**src/rtl/chop_pkg.sv**
```systemverilog
// Shared types and constants for the chopper demodulator: FSM encoding,
// default widths and saturation-limit helpers.
package chop_pkg;

    localparam int ADC_WIDTH_DEF = 18;
    localparam int ACC_WIDTH_DEF = 40;
    localparam int CNT_WIDTH_DEF = 16;

    typedef enum logic [1:0] {
        ST_IDLE  = 2'd0,
        ST_SYNC  = 2'd1,
        ST_ACCUM = 2'd2
    } state_t;

    // Symmetric saturation limits +/-(2^(width-1)-1), returned sign-extended to 64 bits.
    function automatic logic signed [63:0] sat_max(input int width);
        return (64'sd1 <<< (width - 1)) - 64'sd1;
    endfunction

    function automatic logic signed [63:0] sat_min(input int width);
        return -sat_max(width);
    endfunction

endpackage

```
**src/rtl/chop_demod_if.sv**
```systemverilog
// Stimulus/result bundle between the chopper generator, ADC and the demodulator.
// offset_o exists only when CHOP_DEMOD_OFFSET_EN is defined.
interface chop_demod_if #(
    parameter int ADC_WIDTH = 18,
    parameter int ACC_WIDTH = 40,
    parameter int CNT_WIDTH = 16
) ();
    logic                        demod_en;
    logic                        chop_default;
    logic                        chop_i;
    logic                        hold_i;
    logic signed [ADC_WIDTH-1:0] adc_data;
    logic                        adc_valid;
    logic signed [ACC_WIDTH-1:0] result_o;
    logic        [CNT_WIDTH-1:0] n_pos_o;
    logic        [CNT_WIDTH-1:0] n_neg_o;
    logic                        result_valid_o;
    logic                        ovf_o;
`ifdef CHOP_DEMOD_OFFSET_EN
    logic signed [ACC_WIDTH-1:0] offset_o;

    modport master (
        output demod_en, chop_default, chop_i, hold_i, adc_data, adc_valid,
        input  result_o, n_pos_o, n_neg_o, result_valid_o, ovf_o, offset_o
    );
    modport slave (
        input  demod_en, chop_default, chop_i, hold_i, adc_data, adc_valid,
        output result_o, n_pos_o, n_neg_o, result_valid_o, ovf_o, offset_o
    );
`else
    modport master (
        output demod_en, chop_default, chop_i, hold_i, adc_data, adc_valid,
        input  result_o, n_pos_o, n_neg_o, result_valid_o, ovf_o
    );
    modport slave (
        input  demod_en, chop_default, chop_i, hold_i, adc_data, adc_valid,
        output result_o, n_pos_o, n_neg_o, result_valid_o, ovf_o
    );
`endif
endinterface

```
**src/rtl/chop_demod_sat_acc.sv**
```systemverilog
// Signed saturating accumulator: clear, restart (load) or accumulate +/-din,
// with a sticky overflow flag that restarts together with the sum.
module sat_acc
    import chop_pkg::*;
#(
    parameter int IN_WIDTH  = 18,
    parameter int ACC_WIDTH = 40
) (
    input  logic                        clk,
    input  logic                        rst,
    input  logic                        clr_i,
    input  logic                        load_i,
    input  logic                        add_i,
    input  logic                        sub_i,
    input  logic signed [IN_WIDTH-1:0]  din_i,
    output logic signed [ACC_WIDTH-1:0] acc_o,
    output logic                        ovf_o
);
    localparam logic signed [63:0]        MAX64   = sat_max(ACC_WIDTH);
    localparam logic signed [63:0]        MIN64   = sat_min(ACC_WIDTH);
    localparam logic signed [ACC_WIDTH:0] LIM_HI  = MAX64[ACC_WIDTH:0];
    localparam logic signed [ACC_WIDTH:0] LIM_LO  = MIN64[ACC_WIDTH:0];
    localparam logic signed [ACC_WIDTH-1:0] ACC_HI = LIM_HI[ACC_WIDTH-1:0];
    localparam logic signed [ACC_WIDTH-1:0] ACC_LO = LIM_LO[ACC_WIDTH-1:0];

    logic signed [ACC_WIDTH:0]   din_ext_s, oper_s, base_s, sum_s;
    logic signed [ACC_WIDTH-1:0] acc_d, acc_q;
    logic                        ovf_d, ovf_q, ovf_base_s;

    // One guard bit above the accumulator makes the clamp test exact.
    always_comb begin
        din_ext_s  = (ACC_WIDTH+1)'(din_i);
        oper_s     = '0;
        if (add_i) begin
            oper_s = din_ext_s;
        end else if (sub_i) begin
            oper_s = -din_ext_s;
        end else begin
            oper_s = '0;
        end
        base_s     = load_i ? '0 : (ACC_WIDTH+1)'(acc_q);
        ovf_base_s = load_i ? 1'b0 : ovf_q;
        sum_s      = base_s + oper_s;
        acc_d      = acc_q;
        ovf_d      = ovf_q;
        if (clr_i) begin
            acc_d = '0;
            ovf_d = 1'b0;
        end else if (!(load_i || add_i || sub_i)) begin
            acc_d = acc_q;
            ovf_d = ovf_q;
        end else if (sum_s > LIM_HI) begin
            acc_d = ACC_HI;
            ovf_d = 1'b1;
        end else if (sum_s < LIM_LO) begin
            acc_d = ACC_LO;
            ovf_d = 1'b1;
        end else begin
            acc_d = sum_s[ACC_WIDTH-1:0];
            ovf_d = ovf_base_s;
        end
    end

    // Accumulator state registers.
    always_ff @(posedge clk or posedge rst) begin
        if (rst) begin
            acc_q <= '0;
            ovf_q <= 1'b0;
        end else begin
            acc_q <= acc_d;
            ovf_q <= ovf_d;
        end
    end

    assign acc_o = acc_q;
    assign ovf_o = ovf_q;
endmodule

```
**src/rtl/chop_demod.sv**
```systemverilog
// Synchronous chopper demodulator: signed per-period sum of ADC samples with
// per-phase counts. CHOP_DEMOD_OFFSET_EN adds a phase-independent sum on offset_o.
module chop_demod
    import chop_pkg::*;
#(
    parameter int ADC_WIDTH = ADC_WIDTH_DEF,
    parameter int ACC_WIDTH = ACC_WIDTH_DEF,
    parameter int CNT_WIDTH = CNT_WIDTH_DEF
) (
    input  logic         clk,
    input  logic         rst,
    chop_demod_if.slave  bus
);
    localparam logic [CNT_WIDTH-1:0] CNT_ONE = CNT_WIDTH'(1);
    localparam logic [CNT_WIDTH-1:0] CNT_MAX = {CNT_WIDTH{1'b1}};

    state_t                      state_q, state_d;
    logic                        chop_prev_q;
    logic        [CNT_WIDTH-1:0] n_pos_q, n_pos_d, n_neg_q, n_neg_d;
    logic signed [ACC_WIDTH-1:0] result_q, result_d;
    logic        [CNT_WIDTH-1:0] n_pos_out_q, n_pos_out_d, n_neg_out_q, n_neg_out_d;
    logic                        valid_q, valid_d, ovf_out_q, ovf_out_d;
    logic                        pos_s, edge_s, accept_s, ovf_any_s;
    logic                        acc_clr_s, acc_load_s, acc_add_s, acc_sub_s;
    logic signed [ACC_WIDTH-1:0] acc_s;
    logic                        acc_ovf_s;

    sat_acc #(.IN_WIDTH(ADC_WIDTH), .ACC_WIDTH(ACC_WIDTH)) u_acc (
        .clk(clk), .rst(rst), .clr_i(acc_clr_s), .load_i(acc_load_s),
        .add_i(acc_add_s), .sub_i(acc_sub_s), .din_i(bus.adc_data),
        .acc_o(acc_s), .ovf_o(acc_ovf_s)
    );

`ifdef CHOP_DEMOD_OFFSET_EN
    logic signed [ACC_WIDTH-1:0] off_s, offset_q, offset_d;
    logic                        off_ovf_s;

    sat_acc #(.IN_WIDTH(ADC_WIDTH), .ACC_WIDTH(ACC_WIDTH)) u_off (
        .clk(clk), .rst(rst), .clr_i(acc_clr_s), .load_i(acc_load_s),
        .add_i(acc_add_s | acc_sub_s), .sub_i(1'b0), .din_i(bus.adc_data),
        .acc_o(off_s), .ovf_o(off_ovf_s)
    );
    assign ovf_any_s = acc_ovf_s | off_ovf_s;
`else
    assign ovf_any_s = acc_ovf_s;
`endif

    // Next-state logic: the sample on a period-start edge always opens the new period.
    always_comb begin
        pos_s       = (bus.chop_i == bus.chop_default);
        edge_s      = pos_s && (chop_prev_q != bus.chop_default);
        accept_s    = bus.adc_valid && !bus.hold_i;
        state_d     = state_q;
        n_pos_d     = n_pos_q;
        n_neg_d     = n_neg_q;
        result_d    = result_q;
        n_pos_out_d = n_pos_out_q;
        n_neg_out_d = n_neg_out_q;
        ovf_out_d   = ovf_out_q;
        valid_d     = 1'b0;
        acc_clr_s   = 1'b0;
        acc_load_s  = 1'b0;
        acc_add_s   = accept_s && pos_s;
        acc_sub_s   = accept_s && !pos_s;
        if (!bus.demod_en) begin
            state_d   = ST_IDLE;
            acc_clr_s = 1'b1;
            n_pos_d   = '0;
            n_neg_d   = '0;
        end else begin
            case (state_q)
                ST_IDLE: begin
                    state_d   = ST_SYNC;
                    acc_clr_s = 1'b1;
                    n_pos_d   = '0;
                    n_neg_d   = '0;
                end
                ST_SYNC: begin
                    if (edge_s) begin
                        state_d    = ST_ACCUM;
                        acc_load_s = 1'b1;
                        n_pos_d    = (accept_s && pos_s)  ? CNT_ONE : '0;
                        n_neg_d    = (accept_s && !pos_s) ? CNT_ONE : '0;
                    end else begin
                        acc_add_s = 1'b0;
                        acc_sub_s = 1'b0;
                    end
                end
                ST_ACCUM: begin
                    if (edge_s) begin
                        result_d    = acc_s;
                        n_pos_out_d = n_pos_q;
                        n_neg_out_d = n_neg_q;
                        ovf_out_d   = ovf_any_s;
                        valid_d     = 1'b1;
                        acc_load_s  = 1'b1;
                        n_pos_d     = (accept_s && pos_s)  ? CNT_ONE : '0;
                        n_neg_d     = (accept_s && !pos_s) ? CNT_ONE : '0;
                    end else if (accept_s && pos_s) begin
                        n_pos_d = (n_pos_q == CNT_MAX) ? n_pos_q : n_pos_q + CNT_ONE;
                    end else if (accept_s) begin
                        n_neg_d = (n_neg_q == CNT_MAX) ? n_neg_q : n_neg_q + CNT_ONE;
                    end else begin
                        n_pos_d = n_pos_q;
                    end
                end
                default: begin
                    state_d   = ST_IDLE;
                    acc_clr_s = 1'b1;
                    n_pos_d   = '0;
                    n_neg_d   = '0;
                end
            endcase
        end
`ifdef CHOP_DEMOD_OFFSET_EN
        offset_d = (valid_d) ? off_s : offset_q;
`endif
    end

    // State, counters and registered outputs.
    always_ff @(posedge clk or posedge rst) begin
        if (rst) begin
            state_q     <= ST_IDLE;
            chop_prev_q <= 1'b0;
            n_pos_q     <= '0;
            n_neg_q     <= '0;
            result_q    <= '0;
            n_pos_out_q <= '0;
            n_neg_out_q <= '0;
            valid_q     <= 1'b0;
            ovf_out_q   <= 1'b0;
`ifdef CHOP_DEMOD_OFFSET_EN
            offset_q    <= '0;
`endif
        end else begin
            state_q     <= state_d;
            chop_prev_q <= bus.chop_i;
            n_pos_q     <= n_pos_d;
            n_neg_q     <= n_neg_d;
            result_q    <= result_d;
            n_pos_out_q <= n_pos_out_d;
            n_neg_out_q <= n_neg_out_d;
            valid_q     <= valid_d;
            ovf_out_q   <= ovf_out_d;
`ifdef CHOP_DEMOD_OFFSET_EN
            offset_q    <= offset_d;
`endif
        end
    end

    assign bus.result_o       = result_q;
    assign bus.n_pos_o        = n_pos_out_q;
    assign bus.n_neg_o        = n_neg_out_q;
    assign bus.result_valid_o = valid_q;
    assign bus.ovf_o          = ovf_out_q;
`ifdef CHOP_DEMOD_OFFSET_EN
    assign bus.offset_o       = offset_q;
`endif
endmodule
```
**src/flat_wrapper.sv**
```systemverilog
// flat-port wrapper written by rule: the top's interface ports become plain ports
module chop_demod_flat import chop_pkg::*;
#(
    parameter int ADC_WIDTH = ADC_WIDTH_DEF,
    parameter int ACC_WIDTH = ACC_WIDTH_DEF,
    parameter int CNT_WIDTH = CNT_WIDTH_DEF
)
  (clk, rst, bus_demod_en, bus_chop_default, bus_chop_i, bus_hold_i, bus_adc_data, bus_adc_valid, bus_result_o, bus_n_pos_o, bus_n_neg_o, bus_result_valid_o, bus_ovf_o);
  chop_demod_if #(.ADC_WIDTH(ADC_WIDTH), .ACC_WIDTH(ACC_WIDTH), .CNT_WIDTH(CNT_WIDTH)) bus_i ();
  input  logic clk;
  input  logic rst;
  input wire logic [$bits(bus_i.demod_en)-1:0] bus_demod_en;
  input wire logic [$bits(bus_i.chop_default)-1:0] bus_chop_default;
  input wire logic [$bits(bus_i.chop_i)-1:0] bus_chop_i;
  input wire logic [$bits(bus_i.hold_i)-1:0] bus_hold_i;
  input wire logic [$bits(bus_i.adc_data)-1:0] bus_adc_data;
  input wire logic [$bits(bus_i.adc_valid)-1:0] bus_adc_valid;
  output wire logic [$bits(bus_i.result_o)-1:0] bus_result_o;
  output wire logic [$bits(bus_i.n_pos_o)-1:0] bus_n_pos_o;
  output wire logic [$bits(bus_i.n_neg_o)-1:0] bus_n_neg_o;
  output wire logic [$bits(bus_i.result_valid_o)-1:0] bus_result_valid_o;
  output wire logic [$bits(bus_i.ovf_o)-1:0] bus_ovf_o;
  assign bus_i.demod_en = bus_demod_en;
  assign bus_i.chop_default = bus_chop_default;
  assign bus_i.chop_i = bus_chop_i;
  assign bus_i.hold_i = bus_hold_i;
  assign bus_i.adc_data = bus_adc_data;
  assign bus_i.adc_valid = bus_adc_valid;
  assign bus_result_o = bus_i.result_o;
  assign bus_n_pos_o = bus_i.n_pos_o;
  assign bus_n_neg_o = bus_i.n_neg_o;
  assign bus_result_valid_o = bus_i.result_valid_o;
  assign bus_ovf_o = bus_i.ovf_o;
  chop_demod #(.ADC_WIDTH(ADC_WIDTH), .ACC_WIDTH(ACC_WIDTH), .CNT_WIDTH(CNT_WIDTH)) u_core (.clk(clk), .rst(rst), .bus(bus_i));
endmodule
```
**config.mk**
```make
export PLATFORM = ihp-sg13g2
export DESIGN_NAME = chop_demod_flat
export DESIGN_NICKNAME = d
export VERILOG_FILES = /design/src/rtl/chop_pkg.sv /design/src/rtl/chop_demod_if.sv /design/src/rtl/chop_demod_sat_acc.sv /design/src/rtl/chop_demod.sv /design/src/flat_wrapper.sv
export SDC_FILE = /design/constraint.sdc
export NUM_CORES = 1
export LEC_CHECK = 0
export BUFFER_PORTS_ARGS = -buffer_cell sg13g2_buf_2
export CAP_MARGIN = 20
export CORE_UTILIZATION = 62
export CTS_CLUSTER_DIAMETER = 30
export DETAILED_ROUTE_END_ITERATION = 16
export HOLD_SLACK_MARGIN = 0.03
export MAX_ROUTING_LAYER = Metal4
export PLACE_DENSITY = 0.79
export SLEW_MARGIN = 30
export SYNTH_ARGS = -nofsm -noshare
export SYNTH_HDL_FRONTEND = slang
export SYNTH_SLANG_ARGS = --single-unit
```
**constraint.sdc**
```tcl
create_clock -name clk -period 3.8 [get_ports clk]
set_input_delay 0 -clock clk [delete_from_list [all_inputs] [get_ports clk]]
set_output_delay 0 -clock clk [all_outputs]
set_load 0.03 [all_outputs]
```
==> results of run 1 <==
-- cells by family after synthesis --
kind of cell           synth area share [%]
AO/OA/AOI/OAI                          17.8
XOR/XNOR                               3.13
buffers and inverters                  8.21
flip-flops                             35.2
multiplexers                           8.61
AND/OR/NAND/NOR                        27.1
-- per-stage QoR --
stage,TNS (ns),area (sq um),hold WS [ns],utilization [%],instances
after floorplan,0,20900,0.0322,-,1478
after detailed placement,-1.45,21600,0.151,65.2,1579
after global placement,0,21600,0.149,65.2,1579
final,0,23600,0.0896,71.1,1672
after global routing,-0.258,23600,0.0801,71.1,1672
after CTS,0,23300,0.0625,70.1,1644
-- synthesized netlist by cell type, types with 33 or more instances --
| cell type | number |
|---|---|
| dfrbpq_1 | 150 |
| o21ai_1 | 131 |
| buf_1 | 116 |
| nand2_1 | 115 |
| a21oi_1 | 104 |
| mux2_1 | 95 |
| nor2_1 | 93 |
| and2_1 | 59 |
| inv_1 | 59 |
| nor3_1 | 53 |
| nand3_1 | 48 |
| a221oi_1 | 47 |
| a21o_1 | 46 |
| nand4_1 | 45 |
| nand2b_1 | 41 |
| buf_2 | 33 |
| xnor2_1 | 33 |
-- layout by cell type (no fill, tap or decap), drive strengths merged --
cell type,netlist,layout
a21o,46,46
a21oi,108,108
a221oi,47,47
a22oi,25,25
and2,59,59
and3,21,21
and4,14,14
buf,164,346
dfrbpq,150,150
dlygate4sd3,0,2
inv,59,69
mux2,95,95
mux4,2,2
nand2,116,116
nand2b,41,41
nand3,48,48
nand3b,23,23
nand4,45,45
nor2,96,96
nor2b,16,16
nor3,54,54
nor4,25,25
o21ai,131,131
or2,20,20
or3,15,15
or4,13,13
xnor2,33,33
xor2,12,12
-- routing by layer --
layer | wire length (microns) | track usage, % | vias to the layer above
Metal1 | - | - | 5731
Metal2 | 23300 | 33.0 | 5508
Metal3 | 21200 | 20.5 | 683
Metal4 | 3870 | 0.654 | 0
Metal5 | 0 | - | -
-- worst max-delay path, cell delays in order, from the launching register on --
cell	delay, ns
dfrbpq_1	0.22
nand3b_1	0.11
buf_2	0.12
buf_2	0.14
nand3_1	0.14
nor4_1	0.23
o21ai_1	0.19
buf_2	0.13
buf_1	0.08
and4_1	0.09
a221oi_1	0.21
or4_1	0.18
a21oi_2	0.04
or3_2	0.25
buf_1	0.11
mux2_1	0.14
or3_1	0.11
and4_1	0.18
nand4_1	0.14
nor4_2	0.23
buf_1	0.13
nor2_2	0.04
buf_1	0.13
a21o_1	0.14
-- layout make-up --
cell class | count | area [sq um] | area share [%]
clock buffer | 49 | 1500 | 6.37
clock inverter | 10 | 54.4 | 0.231
inverter | 59 | 321 | 1.36
multi-input combinational | 1105 | 11900 | 50.5
sequential | 150 | 7350 | 31.1
timing repair buffer | 299 | 2460 | 10.4
-- power by group through the flow --
stage | sequential [mW] | combinational, mW | clock (mW)
detailed placement | 2.22 | 0.429 | 0
global placement | 2.22 | 0.421 | 0
floorplan | 2.22 | 0.327 | 0
CTS | 2.20 | 0.435 | 1.83
global route | 2.20 | 0.501 | 1.91
finish | 2.20 | 0.461 | 1.83
-- worst paths after layout --
path	from	to	slack [ns]	depth (start not counted)
max in group asynchronous	rst	u_core.u_acc.acc_o[9]$_DFFE_PP0P_	2.83	6
min	rst	u_core.n_neg_q[12]$_DFFE_PP0P_	0.09	3
max reg2reg	u_core.state_q[1]$_DFFE_PP0P_	u_core.u_acc.acc_o[34]$_DFFE_PP0P_	0.18	23
max	u_core.state_q[1]$_DFFE_PP0P_	u_core.u_acc.acc_o[34]$_DFFE_PP0P_	0.18	23
min reg2reg	u_core.n_pos_q[4]$_DFFE_PP0P_	u_core.n_pos_q[4]$_DFFE_PP0P_	0.31	1
min in group clk	bus_chop_i	u_core.chop_prev_q$_DFF_PP0_	0.15	2
-- registers in the layout, indices dropped and copies added (netlist names) --
| name | flops |
|---|---|
| u_core.n_neg_q | 16 |
| u_core.bus.result_valid_o | 1 |
| u_core.bus.ovf_o | 1 |
| u_core.bus.n_neg_o | 16 |
| u_core.chop_prev_q | 1 |
| u_core.n_pos_q | 16 |
| u_core.bus.n_pos_o | 16 |
| u_core.u_acc.ovf_o | 1 |
| u_core.state_q | 2 |
| u_core.bus.result_o | 40 |
| u_core.u_acc.acc_o | 40 |
-- repair_timing --
| item | 4_1_cts | 5_1_grt |
|---|---|---|
| endpoints found under the hold margin | 4 | 0 |
| hold buffers | 2 | 0 |
| resized for setup | 0 | 18 |
| setup endpoints to repair | 28 | 35 |
| pin swaps | 3 | 15 |
| setup buffers | 4 | 28 |
==> metrics, run 1 <==
outcome=finished, violations left; failing checks=fanout limit; syn_nets=1,503; critical path capture point type=register; initial antenna violation count=0; Well Taps=0; Mapped Cells=1,478; cell-internal power=3.60 mW; GRT Total Usage=18.2%; die area=47,800 sq um; Worst-Skew Late Latency=0.37 ns; max-fanout violation count=1; Synth area leaders=dfrbpq_1, mux2_1, o21ai_1; clock power share=40.7%; gr ovfl total=0; CTS tree=built; Avg Synthesized Cell Area=14.1 sq um; DR WL/cell=28.9 microns; H-tree depth=5; initial core utilization=63.0%; crit path max fanout=8; clk buf depth=3; worst slack at placement=-0.0752 ns; fin crit period=3.62 ns; leakage=744 nW; clk root buf=buf_8; cell area after synthesis=20,900 sq um; sequential share of the synthesized area=35.2%; Residual DRC=0; Switch Pwr=890 uW; Initial DRC Count=1,037; Port-buffer cells=98; I/O pins=99; ratio of cells with drive above 1 in the final layout=12.0%; Worst Skew=0.00729 ns; Worst Path Required=4.05 ns; maximum clock rate=276 MHz; fin crit share=95.3%; fillers=1,577; max cap viols=0; Antenna diodes=0; share of the synthesized area in the top cell type=35.2%; pwr dens=190 nW/um^2; Comb power frac=10.3%; clock-pin slew on the worst setup and hold paths=0.03 ns; chip height=219 microns; largest net degree at the start of global routing=17; Num Clock Sinks=150; Synth Register Bits=150; # rows=48; first-pass GRT wire length=75,300 microns; via count=11,922; Num CTS Buffers=49; measured slew at the worst slew-check pin=0.652 ns; sequential power share=49.0%; RePlAce Congestion=0.663; Final Hold Fails=0; slack of the critical path=0.180 ns; P&R area growth vs syn=12.9%; biggest area consumer among synthesized cells=dfrbpq_1; vias in the first global route=11,245; # nets final=1,689; Post-DP HPWL=36,900 microns; Slew Viols, Final=0; max_slew headroom=74.0%; die width=219 microns; crit path kind=reg2reg; final setup fails=0; Yosys cell types=36; Synth Flop Type=dfrbpq_1; final wirelength=48,400 microns; core area=33,200 sq um; Hold Path Class=in2async; vias per cell=7.13; CP startpoint kind=register; TritonRoute pass-1 iters=5; Worst VDD drop=6110 uV; Detail Route Antenna Nets=0; Switching Share=19.8%; Overall Power=4.49 mW; synth warn=1; crit path DAT=3.87 ns
Power figures use the tool's default switching activity.
==> inputs of run 2 (changes only) <==
- CORE_UTILIZATION: 62 -> 67
- PLACE_DENSITY: 0.79 -> 0.85
- RECOVER_POWER: default -> 25
- clock period: 3.8 -> 4.2 ns (I/O delays scaled with it)
==> run 2 against run 1 <==
The run still ends with fanout limit unresolved. Combinational power is 12% lower. Final cell count is 2.0% lower. Utilization is 4.3 points higher. Cell area is 2.2% lower. Clock power is 9% lower. Sequential power is 9.5% lower. Via count is 0.22% lower. Register-to-register slack better by 0.11 ns.
==> metrics, run 2 (synthesis gave the netlist of run 1 again) <==
CP max stage cell=a221oi_1; Num Clock Sinks=150; commonest non-fill, non-tap cells in the layout=buf_1, dfrbpq_1, o21ai_1; GRT Total Usage=19.3%; DR WL/cell=29.2 microns; Slew Viols, Final=0; crit path DAT=4.15 ns; worst-case reg-to-reg path depth=20; R2R setup slack=0.29 ns; maximum clock rate=256 MHz; chip height=212 microns; sequential power share=49.1%; Antenna diodes=0; CP startpoint kind=register; max_slew headroom=79.0%; core area=30,600 sq um; CTS tree=built; die area=44,800 sq um; clock power share=41.0%; Setup TNS=0 ns; Detail Route Antenna Nets=0; Comb power frac=10.0%; I/O pins=99; Switch Pwr=808 uW; P&R area growth vs syn=10.5%; failing checks=fanout limit; commonest non-fill, non-tap cell in the layout=buf_1; H-tree depth=5; Worst Skew=0.0104 ns; clk root buf=buf_8; Initial DRC Count=975; Cell Area, Placed=21,500 sq um; leakage=616 nW; Well Taps=0; slowest stage delay, CP=0.32 ns; unrepaired setup endpoints after global routing=false; ratio of cells with drive above 1 in the final layout=5.98%; Worst R2R Start=u_core.state_q[1]$_DFFE_PP0P_; crit path max fanout=7; RePlAce Congestion=0.622; final hold slack=0.111 ns; cell mode on critical path=buf_1; outcome=finished, violations left; gr ovfl total=0; CP startpoint=u_core.state_q[1]$_DFFE_PP0P_; Crit Reg-Reg Endpoint=u_core.u_acc.ovf_o$_DFFE_PP0P_; cell-internal power=3.25 mW; initial core utilization=68.2%; cell count along the critical path=20; Post-DP HPWL=34,800 microns; die width=212 microns; Top Family by Delay on Critical Path=simple AND/OR/NAND/NOR gates; critical path capture point type=register; Residual DRC=0; fillers=1,364; via count=11,896; Worst VDD drop=5720 uV; vias per cell=7.26; finished layout cell area=23,100 sq um; max cap viols=0; Final Hold Fails=0; Switching Share=19.9%; Hold Path Class=in2reg; # rows=46; clock-pin slew on the worst setup and hold paths=0.03 ns; TritonRoute pass-1 iters=5; crit path to=u_core.u_acc.ovf_o$_DFFE_PP0P_; Worst Path Required=4.44 ns; largest net degree at the start of global routing=17; first-pass GRT wire length=75,000 microns; Num CTS Buffers=49; pwr dens=176 nW/um^2; fin crit share=93.1%; # nets final=1,656; Crit path buffers/inverters=4; final setup fails=0; Worst-Skew Late Latency=0.37 ns; max-fanout violation count=1; clk buf depth=3; vias in the first global route=11,215; crit-path cells=nand3b_1 > buf_1 > and3_1 > a221oi_1 > a22oi_1 > and3_2 > a221oi_1 > buf_1 > or4_1 > a21oi_2 > or3_1 > a22oi_1 > xnor2_1 > nor4_1 > nand4_1 > nor4_2 > buf_2 > buf_1 > o21ai_1 > o21ai_1; initial antenna violation count=0; measured slew at the worst slew-check pin=0.527 ns; Port-buffer cells=98; fin crit period=3.91 ns; final wirelength=47,900 microns; crit path kind=reg2reg
run 2: changes by cell type in the layout (fill, tap and decap cells not counted), sizes merged:
cell and change:
dlygate4sd3 +1, buf -34
run 2: how the worst min path moves through the flow:
stage / start / end / slack (ns) / cells past startpoint
after global placement: bus_chop_i / u_core.chop_prev_q$_DFF_PP0_ / 0.14 / 1
after global routing: bus_adc_data[0] / u_core.u_acc.acc_o[0]$_DFFE_PP0P_ / 0.14 / 6
after CTS: bus_adc_data[0] / u_core.u_acc.acc_o[0]$_DFFE_PP0P_ / 0.1 / 6
after detailed placement: bus_chop_i / u_core.chop_prev_q$_DFF_PP0_ / 0.15 / 1
after floorplan: bus_chop_i / u_core.chop_prev_q$_DFF_PP0_ / 0.03 / 0
final: bus_adc_data[0] / u_core.u_acc.acc_o[0]$_DFFE_PP0P_ / 0.11 / 6
run 2: worst min-delay path, delay by kind of cell:
kind / cells / cell delay [ns]
buffers and inverters: 1 / 0.09
and+or+nand+nor: 3 / 0.23
AOI/OAI and AO/OA: 2 / 0.12
run 2: area by class of cell:
type                            count  area (sq um)  area share (%)
Multi-Input combinational cell   1105         11800            51.3
Timing Repair Buffer              266          2020            8.75
Clock inverter                     10          54.4           0.236
Sequential cell                   150          7350            31.8
Clock buffer                       49          1500            6.51
Inverter                           59           321            1.39
run 2: through the flow:
step	setup WS, ns	cells	util [%]	power, mW
6_report	0.288	1639	75.4	4.05
2_1_floorplan	1.03	1478	-	2.30
4_1_cts	0.197	1622	75.4	4.04
3_3_place_gp	0.258	1560	70.1	2.38
5_1_grt	0.0221	1639	75.4	4.16
3_5_place_dp	0.203	1560	70.1	2.39
run 2: repair_timing:
action / 4_1_cts / 5_1_grt
setup endpoints to repair: 0 / 36
endpoints found under the hold margin: 8 / 0
setup buffers: 0 / 17
hold buffers: 3 / 0
gates resized for setup: 0 / 3
run 2: per-layer routing:
layer	GRT usage (%)	wire, microns	vias up
Metal2	36.1	23400	5516
Metal1	-	-	5657
Metal4	0.593	4070	0
Metal3	20.8	20400	723
Metal5	-	0	-
run 2: power groups by stage:
stage / Sequential [mW] / Combinational, mW / Clock (mW)
after floorplan: 2.01 / 0.296 / 0
after global placement: 2.00 / 0.375 / 0
after detailed placement: 2.00 / 0.382 / 0
after CTS: 1.99 / 0.390 / 1.66
after global routing: 1.99 / 0.437 / 1.73
final: 1.99 / 0.404 / 1.66
==> inputs of run 3 (changes only) <==
- CORE_UTILIZATION: 67 -> 66
- PLACE_DENSITY: 0.85 -> 0.84
- SYNTH_HIERARCHICAL: default -> 1
==> run 3 against run 2 <==
The flow still finishes with violations (fanout limit). Critical path depth grew 2. Utilization fell by 0.090 points. Maximum frequency shrank 3.4%. Cell area decreased by 3.6%. Clock power is essentially flat. Die area down 2.2%. Sequential power hardly changed. Final cell count is 4.1% lower. Non-clock buffer count decreased by 29.
==> metrics, run 3 <==
outcome=finished, violations left; failing checks=fanout limit; CP startpoint kind=register; GR Util Metal2=38.6%; crit path kind=reg2reg; Port-buffer cells=98; crit path max fanout=8; Residual DRC=0; Worst Path Required=4.43 ns; Worst VDD drop=2790 uV; clk buf depth=3; RePlAce Congestion=0.729; Synth Register Bits=150; Well Taps=0; Antenna diodes=0; GRT busiest layer=Metal2; GRT Total Usage=21.0%; share of the synthesized area in the top cell type=36.7%; clock-pin slew on the worst setup and hold paths=0.03 ns; die width=209 microns; Post-DP HPWL=34,900 microns; commonest non-fill, non-tap cell in the layout=buf_1; maximum clock rate=247 MHz; max-fanout violation count=1; Num CTS Buffers=49; finished layout cell area=22,300 sq um; biggest area consumer among synthesized cells=dfrbpq_1; sequential share of the synthesized area=36.7%; fin crit share=96.4%; core area=29,600 sq um; Final Hold Fails=0; first-pass GRT wire length=78,800 microns; measured slew at the worst slew-check pin=0.465 ns; critical path capture point type=register; clock power share=41.6%; ratio of cells with drive above 1 in the final layout=7.44%; crit path DAT=4.28 ns; max cap viols=0; vias in the first global route=11,186; # rows=45; # nets final=1,589; Avg Synthesized Cell Area=14.3 sq um; TritonRoute pass-1 iters=5; via count=12,133; Global Route Metal3 Usage=22.0%; sequential power share=49.7%; clk root buf=buf_8; synth warn=5; leakage=606 nW; cell area after synthesis=20,000 sq um; CTS tree=built; Initial DRC Count=1,384; initial antenna violation count=0; vias per cell=7.72; Num Clock Sinks=150; final wirelength=51,200 microns; slack of the critical path=0.150 ns; Mapped Cells=1,399; Yosys cell types=37; final setup fails=0; Synth area leaders=dfrbpq_1, mux2_1, o21ai_1; I/O pins=99; Cell Area, Placed=20,700 sq um; Switching Share=19.2%; Slew Viols, Final=0; pwr dens=179 nW/um^2; syn_nets=1,424; die area=43,800 sq um; Synth Flop Type=dfrbpq_1; max_slew headroom=81.4%; Comb power frac=8.7%; worst slack at placement=0.220 ns; Worst Skew=0.0243 ns; largest net degree at the start of global routing=17; chip height=209 microns; H-tree depth=5; fin crit period=4.05 ns; cell-internal power=3.21 mW; initial core utilization=67.8%; gr ovfl total=0; Overall Power=3.98 mW; Worst-Skew Late Latency=0.38 ns; Hold Path Class=in2reg; Post-synth top cells=dfrbpq_1, o21ai_1, nor2_1; Detail Route Antenna Nets=0; P&R area growth vs syn=11.1%; Switch Pwr=764 uW; Metal4 Resource Use GR=1.96%; DR WL/cell=32.6 microns; final hold slack=0.110 ns; commonest non-fill, non-tap cells in the layout=buf_1, o21ai_1, dfrbpq_1
run 3: final timing paths:
kind | startpoint | endpoint | slack (ns) | cells past startpoint
setup reg to reg | u_core/state_q[0]$_DFFE_PP0P_ | u_core/u_acc/acc_o[0]$_DFFE_PP0P_ | 0.15 | 22
hold reg to reg | u_core/bus.n_neg_o[1]$_DFFE_PP0P_ | u_core/bus.n_neg_o[1]$_DFFE_PP0P_ | 0.31 | 1
max in group asynchronous | rst | u_core/bus.result_o[26]$_DFFE_PP0P_ | 2.74 | 7
min in group asynchronous | rst | u_core/u_acc/acc_o[37]$_DFFE_PP0P_ | 0.41 | 3
hold / removal | bus_adc_valid | u_core/n_pos_q[0]$_DFFE_PP0P_ | 0.11 | 4
setup / recovery | u_core/state_q[0]$_DFFE_PP0P_ | u_core/u_acc/acc_o[0]$_DFFE_PP0P_ | 0.15 | 22
run 3: area by class of cell:
cell class                 count  area [sq um]
multi-input combinational   1071         11200
sequential                   150          7350
fill                        1254          7300
timing repair buffer         237          1830
clock buffer                  49          1500
inverter                      55           299
clock inverter                10          54.4
run 3: power groups by stage:
stage	combinational [mW]	sequential, mW	clock [mW]
after floorplan	0.243	1.99	0
after global placement	0.317	1.99	0
after detailed placement	0.321	1.99	0
after CTS	0.332	1.98	1.65
after global routing	0.371	1.98	1.72
final	0.345	1.98	1.65
run 3: repair_timing:
item                                    4_1_cts  5_1_grt
endpoints found under the setup margin        0       37
hold buffers                                  4        0
setup buffers                                 0        9
hold endpoints to repair                     13        0
resized for setup                             0        4
run 3: cells by family (layout without fill, tap and decap cells):
family | count (synthesis) | after routing | synth area share [%]
simple gates | 608 | 608 | 28.2
compound gates | 342 | 342 | 17.4
buf+inv | 178 | 351 | 7.45
flops | 150 | 150 | 36.7
mux | 86 | 86 | 7.79
xor+xnor | 35 | 35 | 2.54
run 3: metal layers:
layer	vias up	wire length (microns)
Metal5	-	0
Metal4	0	6120
Metal3	1021	21700
Metal2	5668	23400
Metal1	5444	-
run 3: worst max-delay path, cell delays in order (launching register included):
cell and delay (ns):
dfrbpq_1 0.22, nand3b_1 0.19, nand2_1 0.18, inv_1 0.14
nor2_2 0.19, buf_1 0.20, buf_1 0.17, buf_1 0.20
nor2_1 0.10, a22oi_1 0.12, nand4_1 0.21, and2_1 0.14
nor4_1 0.19, o21ai_1 0.22, buf_1 0.18, a21o_1 0.16
buf_1 0.15, a221oi_1 0.25, nor2_1 0.09, a221oi_1 0.17
and4_1 0.23, nand2_1 0.09, o21ai_1 0.12
run 3: per-stage QoR:
step                TNS (ns)  std cells  utilization (%)
floorplan                  0       1399                -
global placement           0       1500             69.9
finish                     0       1572             75.3
global route         -0.0951       1572             75.3
CTS                        0       1563             75.4
detailed placement         0       1500             69.9
